### config.mk
export PLATFORM = asap7
export DESIGN_NAME = snn_config_loader
export DESIGN_NICKNAME = d
export VERILOG_FILES = /design/src/rtl/snn_config_loader.sv
export SDC_FILE = /design/constraint.sdc
export NUM_CORES = 2
export LEC_CHECK = 0
export BUFFER_PORTS_ARGS = -buffer_cell BUFx4_ASAP7_75t_R
export CORE_MARGIN = 1
export CORE_UTILIZATION = 30
export CORNER = BC
export CTS_BUF_LIST = BUFx4_ASAP7_75t_R
export CTS_CLUSTER_DIAMETER = 40
export DETAILED_ROUTE_END_ITERATION = 7
export GPL_TIMING_DRIVEN = 0
export PLACE_DENSITY_LB_ADDON = 0.25
export SLEW_MARGIN = 25
export SYNTH_ARGS = -nofsm -noshare
export SYNTH_HDL_FRONTEND = slang
export SYNTH_SLANG_ARGS = --single-unit
export TNS_END_PERCENT = 30
### constraint.sdc
# times in ps, capacitances in fF
create_clock -name system_clock -period 270 [get_ports system_clock]
set_clock_uncertainty 15 [all_clocks]
set_input_delay 67.5 -clock system_clock [delete_from_list [all_inputs] [get_ports system_clock]]
set_output_delay 67.5 -clock system_clock [all_outputs]
set_load 0.5 [all_outputs]
### src/rtl/snn_config_loader.sv
// snn_config_loader: byte-command configuration loader for the spiking network.
// It decodes framed SPI bytes into WRITE, READ, COMMIT and CLEAR commands.
// Writes land in a shadow image. A COMMIT copies that image into the live
// cfg_active bus in a single edge. Bytes 0..SPIKE_BYTES-1 are a fast path:
// writes to them reach both images at once and raise spike_update.
// Optional feature macro: SNN_CFG_READBACK_EN enables the READ (0xB0)
// opcode and drives tx_data/tx_load. Without it, 0xB0 is an unknown opcode
// and the readback outputs are tied off.
module snn_config_loader #(
    parameter int CFG_BYTES   = 215,
    parameter int SPIKE_BYTES = 3,
    parameter int ADDR_W      = 8
) (
    input  logic                     system_clock,
    input  logic                     reset,
    input  logic                     frame_start,
    input  logic                     frame_end,
    input  logic                     byte_valid,
    input  logic [7:0]               byte_data,
    output logic [8*CFG_BYTES-1:0]   cfg_active,
    output logic                     spike_update,
    output logic                     commit_pulse,
    output logic                     err_oob,
    output logic                     err_opcode,
    output logic [7:0]               tx_data,
    output logic                     tx_load
);

    typedef enum logic [2:0] {
        ST_IDLE  = 3'd0,
        ST_OPC   = 3'd1,
        ST_ADDR  = 3'd2,
        ST_LEN   = 3'd3,
        ST_WDATA = 3'd4,
        ST_RDATA = 3'd5,
        ST_SKIP  = 3'd6
    } state_e;

    localparam logic [7:0]      OP_WRITE  = 8'hA0;
    localparam logic [7:0]      OP_COMMIT = 8'hC0;
    localparam logic [7:0]      OP_CLEAR  = 8'hE0;
    localparam logic [ADDR_W:0] CFG_LIM   = (ADDR_W+1)'(CFG_BYTES);
    localparam logic [ADDR_W:0] SPIKE_LIM = (ADDR_W+1)'(SPIKE_BYTES);

    state_e              state_q, state_d, nxt_s, cur_state_s;
    logic [ADDR_W-1:0]   ptr_q, ptr_d;
    logic [7:0]          rem_q, rem_d;
    logic                rd_mode_q, rd_mode_d;
    logic                err_oob_q, err_oob_d;
    logic                err_opc_q, err_opc_d;
    logic                spike_q, spike_d;
    logic                commit_q, commit_d;
    logic                shadow_we_s, active_we_s, commit_s;
    logic                oob_s, in_spike_s;

    // The spike region is always written to both images and is never
    // overwritten by a commit. Its shadow copy would therefore always equal
    // active. Only the non-spike part of the shadow image is stored.
    logic [8*CFG_BYTES-1:8*SPIKE_BYTES] shadow_q;
    logic [8*CFG_BYTES-1:0]             active_q;

`ifdef SNN_CFG_READBACK_EN
    localparam logic [7:0] OP_READ = 8'hB0;
    logic [7:0] tx_data_q, tx_data_d;
    logic       tx_load_q, tx_load_d;
    logic [7:0] rd_byte_s;

    // Readback mux: the spike region reads from active, the rest from shadow
    always_comb begin
        rd_byte_s = 8'h00;
        for (int k = 0; k < SPIKE_BYTES; k++) begin
            rd_byte_s = (ptr_q == ADDR_W'(k)) ? active_q[8*k +: 8] : rd_byte_s;
        end
        for (int k = SPIKE_BYTES; k < CFG_BYTES; k++) begin
            rd_byte_s = (ptr_q == ADDR_W'(k)) ? shadow_q[8*k +: 8] : rd_byte_s;
        end
    end
`endif

    assign oob_s      = ({1'b0, ptr_q} >= CFG_LIM);
    assign in_spike_s = ({1'b0, ptr_q} < SPIKE_LIM);

    // Command decoder: next state, pointer/count updates, flags and write strobes
    always_comb begin
        cur_state_s = frame_start ? ST_OPC : state_q;
        nxt_s       = cur_state_s;
        ptr_d       = ptr_q;
        rem_d       = rem_q;
        rd_mode_d   = rd_mode_q;
        err_oob_d   = err_oob_q;
        err_opc_d   = err_opc_q;
        spike_d     = 1'b0;
        commit_d    = 1'b0;
        shadow_we_s = 1'b0;
        active_we_s = 1'b0;
        commit_s    = 1'b0;
`ifdef SNN_CFG_READBACK_EN
        tx_data_d   = tx_data_q;
        tx_load_d   = 1'b0;
`endif
        if (byte_valid) begin
            case (cur_state_s)
                ST_OPC: begin
                    case (byte_data)
                        OP_WRITE: begin
                            rd_mode_d = 1'b0;
                            nxt_s     = ST_ADDR;
                        end
`ifdef SNN_CFG_READBACK_EN
                        OP_READ: begin
                            rd_mode_d = 1'b1;
                            nxt_s     = ST_ADDR;
                        end
`endif
                        OP_COMMIT: begin
                            commit_s = 1'b1;
                            commit_d = 1'b1;
                            nxt_s    = ST_SKIP;
                        end
                        OP_CLEAR: begin
                            err_oob_d = 1'b0;
                            err_opc_d = 1'b0;
                            nxt_s     = ST_SKIP;
                        end
                        default: begin
                            err_opc_d = 1'b1;
                            nxt_s     = ST_SKIP;
                        end
                    endcase
                end
                ST_ADDR: begin
                    ptr_d = ADDR_W'(byte_data);
                    nxt_s = rd_mode_q ? ST_RDATA : ST_LEN;
                end
                ST_LEN: begin
                    rem_d = byte_data;
                    nxt_s = (byte_data == 8'h00) ? ST_SKIP : ST_WDATA;
                end
                ST_WDATA: begin
                    if (oob_s) begin
                        err_oob_d = 1'b1;
                    end else if (in_spike_s) begin
                        active_we_s = 1'b1;
                        spike_d     = 1'b1;
                    end else begin
                        shadow_we_s = 1'b1;
                    end
                    ptr_d = ptr_q + ADDR_W'(1);
                    rem_d = rem_q - 8'd1;
                    nxt_s = (rem_q == 8'd1) ? ST_SKIP : ST_WDATA;
                end
                ST_RDATA: begin
`ifdef SNN_CFG_READBACK_EN
                    if (oob_s) begin
                        tx_data_d = 8'h00;
                        err_oob_d = 1'b1;
                    end else begin
                        tx_data_d = rd_byte_s;
                    end
                    tx_load_d = 1'b1;
                    ptr_d     = ptr_q + ADDR_W'(1);
`else
                    nxt_s     = ST_SKIP;
`endif
                end
                default: nxt_s = cur_state_s;
            endcase
        end else begin
            nxt_s = cur_state_s;
        end
        state_d = frame_end ? ST_IDLE : nxt_s;
    end

    // Control registers: FSM state, pointer, count, sticky flags, pulses
    always_ff @(posedge system_clock or negedge reset) begin
        if (!reset) begin
            state_q   <= ST_IDLE;
            ptr_q     <= '0;
            rem_q     <= 8'h00;
            rd_mode_q <= 1'b0;
            err_oob_q <= 1'b0;
            err_opc_q <= 1'b0;
            spike_q   <= 1'b0;
            commit_q  <= 1'b0;
        end else begin
            state_q   <= state_d;
            ptr_q     <= ptr_d;
            rem_q     <= rem_d;
            rd_mode_q <= rd_mode_d;
            err_oob_q <= err_oob_d;
            err_opc_q <= err_opc_d;
            spike_q   <= spike_d;
            commit_q  <= commit_d;
        end
    end

`ifdef SNN_CFG_READBACK_EN
    // Readback output registers
    always_ff @(posedge system_clock or negedge reset) begin
        if (!reset) begin
            tx_data_q <= 8'h00;
            tx_load_q <= 1'b0;
        end else begin
            tx_data_q <= tx_data_d;
            tx_load_q <= tx_load_d;
        end
    end
`endif

    // Shadow image: byte writes outside the spike region
    always_ff @(posedge system_clock or negedge reset) begin
        if (!reset) begin
            shadow_q <= '0;
        end else begin
            for (int k = SPIKE_BYTES; k < CFG_BYTES; k++) begin
                if (shadow_we_s && (ptr_q == ADDR_W'(k))) begin
                    shadow_q[8*k +: 8] <= byte_data;
                end
            end
        end
    end

    // Active image: fast-path spike writes plus the atomic commit of the rest
    always_ff @(posedge system_clock or negedge reset) begin
        if (!reset) begin
            active_q <= '0;
        end else begin
            for (int k = 0; k < SPIKE_BYTES; k++) begin
                if (active_we_s && (ptr_q == ADDR_W'(k))) begin
                    active_q[8*k +: 8] <= byte_data;
                end
            end
            for (int k = SPIKE_BYTES; k < CFG_BYTES; k++) begin
                if (commit_s) begin
                    active_q[8*k +: 8] <= shadow_q[8*k +: 8];
                end
            end
        end
    end

    assign cfg_active   = active_q;
    assign spike_update = spike_q;
    assign commit_pulse = commit_q;
    assign err_oob      = err_oob_q;
    assign err_opcode   = err_opc_q;
`ifdef SNN_CFG_READBACK_EN
    assign tx_data      = tx_data_q;
    assign tx_load      = tx_load_q;
`else
    assign tx_data      = 8'h00;
    assign tx_load      = 1'b0;
`endif

endmodule

Word-level counts from Yosys, hierarchy flattened

Index checks and enable logic that the tools add are counted.
W data, S select, Z words.

Output and inout port bits: 1733
Register bits: 3439
Input bits: 13

Bitwise logic cells: 1
$lt $le $gt $ge: 2
Equal/unequal tests: 225
$add $sub $neg: 2
Multiplexer cells: 24
Reduce and logical (&&, ||, !) cells: 225

Operators with widths:

| kind                  | number |
|---|---|
| $eq A8 B8 Y1 const B  | 90 |
| $eq A8 B7 Y1 const B  | 64 |
| $eq A8 B6 Y1 const B  | 32 |
| $logic_and A1 B1 Y1   | 215 |
| $eq A8 B5 Y1 const B  | 16 |
| $eq A8 B4 Y1 const B  | 8 |
| $eq A8 B3 Y1 const B  | 4 |
| $pmux W8 S2           | 2 |
| $eq A8 B1 Y1 const B  | 2 |
| $eq A8 B2 Y1 const B  | 2 |
| $logic_not A8 Y1      | 2 |
| $pmux W3 S5           | 1 |
| $mux W1               | 13 |
| $mux W3               | 4 |
| $add A8 B1 Y8 const B | 1 |
| $ge A8 B8 Y1 const B  | 1 |
| $lt A8 B2 Y1 const B  | 1 |
| $sub A8 B1 Y8 const B | 1 |
| $eq A3 B2 Y1 const B  | 2 |
| $eq A3 B3 Y1 const B  | 2 |
| $reduce_bool A2 Y1    | 3 |
| $mux W2               | 2 |
| $pmux W1 S2           | 2 |
| $reduce_and A2 Y1     | 2 |
| 7 further kinds       | 7 |

Depth between registers and ports, before layout

Depth in word-level cells: 6
Mapped depth: 11

Worst setup path before layout

OpenSTA, ideal clock, no wires.

Path kind: input to register
Start: input port byte_data[1]
End: register active_q[1657], in the netlist cfg_active[1657]
Buffers on the path: 5
Data arrival time: 270.7 ps
Setup time: 14.6 ps
Slack: -30.4 ps
Stages: 10
Cell sequence: BUFx3 OR5x1 OR3x1 OR4x1 BUFx6f BUFx12f BUFx6f BUFx3 NAND2x1 OA21x2

Longest elaborated chain between the ends: 4

RTL lines:

| item                           | line | source |
|---|---|---|
| start: declaration             | 19   | `input logic [7:0] byte_data,` |
| $eq A8 B8 Y1                   | 104  | `case (byte_data)` |
| $mux W1                        | 104  |  |
| $mux W1                        | 102  | `case (cur_state_s)` |
| $mux W1                        | 101  | `if (byte_valid) begin` |
| end signal: indexed assignment | 230  | `active_q[8*k +: 8] <= byte_data;` |
| end signal: indexed assignment | 235  | `active_q[8*k +: 8] <= shadow_q[8*k +: 8];` |
| end: declaration               | 60   | `logic [8*CFG_BYTES-1:0] active_q;` |

No other way between the ends.
A chain may end at the register's enable or synchronous reset.

==> flow_summary.json <==
{
  "globalRouteOverflowTotal": 0,
  "startpoint_type": "input port",
  "path_max_fanout": 99,
  "drv_cap": 0,
  "final_cell_mix": "3439 x DFFASRHQNx1, 3439 x TIEHIx1, 2533 x BUFx4",
  "grt_first_pass_wirelength_um": 111800,
  "firstDrtPassIters": 6,
  "final_hold_viol_count": 0,
  "core_area_um2": 7303,
  "fmax_ghz": 2.701,
  "layout.nets": 20300,
  "end_kind": "asynchronous set/reset pin",
  "hold_class": "flop to flop",
  "postSynthAreaPerCell_um2": 0.1572,
  "timing.setup.tns_ps": -245026,
  "clockBufferDepth": 4,
  "placed_cell_area_um2": 2594,
  "initial_core_util_pct": 30.13,
  "fin_cells": 21790,
  "p_leak_nw": 1894,
  "worstPathRequired_ps": 411,
  "m2_length_um": 30210,
  "syn_area_um2": 2200,
  "vias_per_cell": 7.590,
  "finish.utilization_pct": 37.93,
  "drv_slew": 19,
  "setup_viol": 6470,
  "syn_inst": 14000,
  "power_mw": 37.36,
  "htree_levels": 6,
  "port_buffers": 1731,
  "ant_nets": 0,
  "yosys.cell_types.count": 40,
  "synth_ff_type": "DFFASRHQNx1",
  "ys.warnings.count": 1,
  "top_layer": "M7",
  "wl_m3_um": 40210,
  "drive_gt1_share_pct": 36.68,
  "clk_latency_ps": 144,
  "grt_use_total_pct": 12.81,
  "ys_seq_elements": 3439,
  "routabilityCongestion": 0.6077,
  "worstSetupPathType": "input port to asynchronous set/reset pin",
  "synthArstFlopShare_pct": 100.0,
  "violations": "max-slew violations, negative setup slack",
  "period_minus_slack_ps": 370.2,
  "cts_root_buf": "BUFx4",
  "cts_tree": "built",
  "status": "finished with violations",
  "dieArea_um2": 7680,
  "die_h_um": 87.64,
  "grt_pass1_vias": 135100,
  "dp_cells": 20320,
  "wl_m4_um": 12270,
  "io_pins": 1746,
  "initialDrtViolationCount": 3819,
  "ys_seq_area_share_pct": 59.25,
  "cts_made_buffers": 617,
  "finalWirelength_um": 85930,
  "grt_max_degree": 120,
  "dp_hpwl_um": 63830,
  "critPathArrivalTime_ps": 511,
  "vias": 165400,
  "die_x_um": 87.64,
  "hold_slack_ps": 16.66,
  "drc": 0,
  "wire_per_inst_um": 3.943,
  "slew_headroom_pct": -4.439,
  "tightest_slew_ps": 334.2,
  "clk_pin_slew_ps": 13,
  "area_growth_pct": 25.89,
  "fin_ws_ps": -100.2,
  "power_density_nw_per_um2": 13490,
  "rsz0062_at_grt": "true",
  "min_period_over_period_pct": 137.1,
  "vdd_drop_max_mv": 4.532,
  "final_area_um2": 2770,
  "core.rowCount": 316,
  "clock-sinks": 3439,
  "dp_slack_ps": -287.5,
  "antenna_cells": 0
}
registers in the layout (all words and copies together) (netlist names):
name and count:
ptr_q 8, rem_q 8, spike_update 1, err_opcode 1, err_oob 1, cfg_active 1720
commit_pulse 1, shadow_q 1696, state_q 3
worst paths after layout:
path                                                start                           to  slack, ps  cells past startpoint
max in group system_clock            ptr_q[6]$_DFFE_PN0P_   shadow_q[1157]$_DFFE_PN0P_        -75                     10
worst min register to register  shadow_q[650]$_DFFE_PN0P_  cfg_active[650]$_DFFE_PN0P_         17                      1
worst min-delay path            shadow_q[650]$_DFFE_PN0P_  cfg_active[650]$_DFFE_PN0P_         17                      1
min in group asynchronous                           reset  cfg_active[845]$_DFFE_PN0P_         21                      7
worst max register to register       ptr_q[6]$_DFFE_PN0P_   shadow_q[1157]$_DFFE_PN0P_        -75                     10
worst max-delay path                                reset    shadow_q[905]$_DFFE_PN0P_       -100                     14
cell usage after synthesis (2+ instances only):
library cell  instances  area (µm²)
AO21x1              870       76.11
BUFx12f               8       2.100
AOI21x1            1253       146.1
NOR2x1              243       21.26
AND3x1              353       30.88
BUFx2               530       38.64
NAND2x1            1378       120.5
AND5x2                3      0.8748
INVx2                 2      0.1166
OR5x1               100       11.66
OAI21x1             130       15.16
BUFx6f               69       10.06
AO32x1                8      0.9331
AND2x2             1248       109.2
AND4x1               49       5.001
BUFx3               315       27.56
AO22x1                3      0.3937
BUFx4f              138       16.10
OA21x2             1513       154.4
AND5x1                4      0.4666
DFFASRHQNx1        3439        1304
OAI22x1               4      0.5832
OR2x2                11      0.9623
INVx1              2228       97.45
OA211x2               5      0.5832
OR3x1                52       4.549
OR4x1                28       2.858
AOI22x1               2      0.2916
what timing repair did:
action	in CTS	in global routing
hold buffers	132	8
endpoints found under the hold margin	1101	684
setup buffers	87	159
gates cloned	28	41
setup endpoints to repair	6178	6642
pin swaps	61	15
where the power goes:
part           internal [mW]  switching (mW)
registers               16.6           0.536
logic                   1.78            2.91
clock network           7.97            7.54
total                   26.4            11.0
final cells by class:
cell class / count / area, µm²
tie cells: 3448 / 150.8
repair buffers: 2230 / 251.7
well taps: 1109 / 32.34
plain buffers: 1051 / 108.0
clock buffers: 895 / 91.34
flip-flops and latches: 3439 / 1304
multi-input cells: 7266 / 723.2
inverters: 2231 / 100.2
clock inverters: 123 / 8.792
fillers: 35390 / 4533
per-layer routing:
layer	GRT usage, %	vias to the layer above
M1	-	52930
M2	29.05	97540
M3	25.02	12720
M4	6.195	2177
M5	2.789	32
M6	0.1217	6
M7	0.02352	-
critical path, stage by stage:
cell     delay, ps
BUFx16f         11
BUFx2           24
BUFx24          25
BUFx8           16
BUFx2           15
BUFx2           22
BUFx24          23
BUFx24          21
BUFx16f         26
BUFx16f         16
BUFx24          26
BUFx24          20
BUFx16f         37
BUFx16f         17
logic make-up after synthesis:
logic type      Yosys count  synth area share, %
buf+inv                3291                8.731
other cells               2             0.003976
flops                  3439                59.25
compound gates         3792                17.97
simple gates           3473                14.04
xor+xnor                  1             0.007289
(Power assumes the default switching activity.)
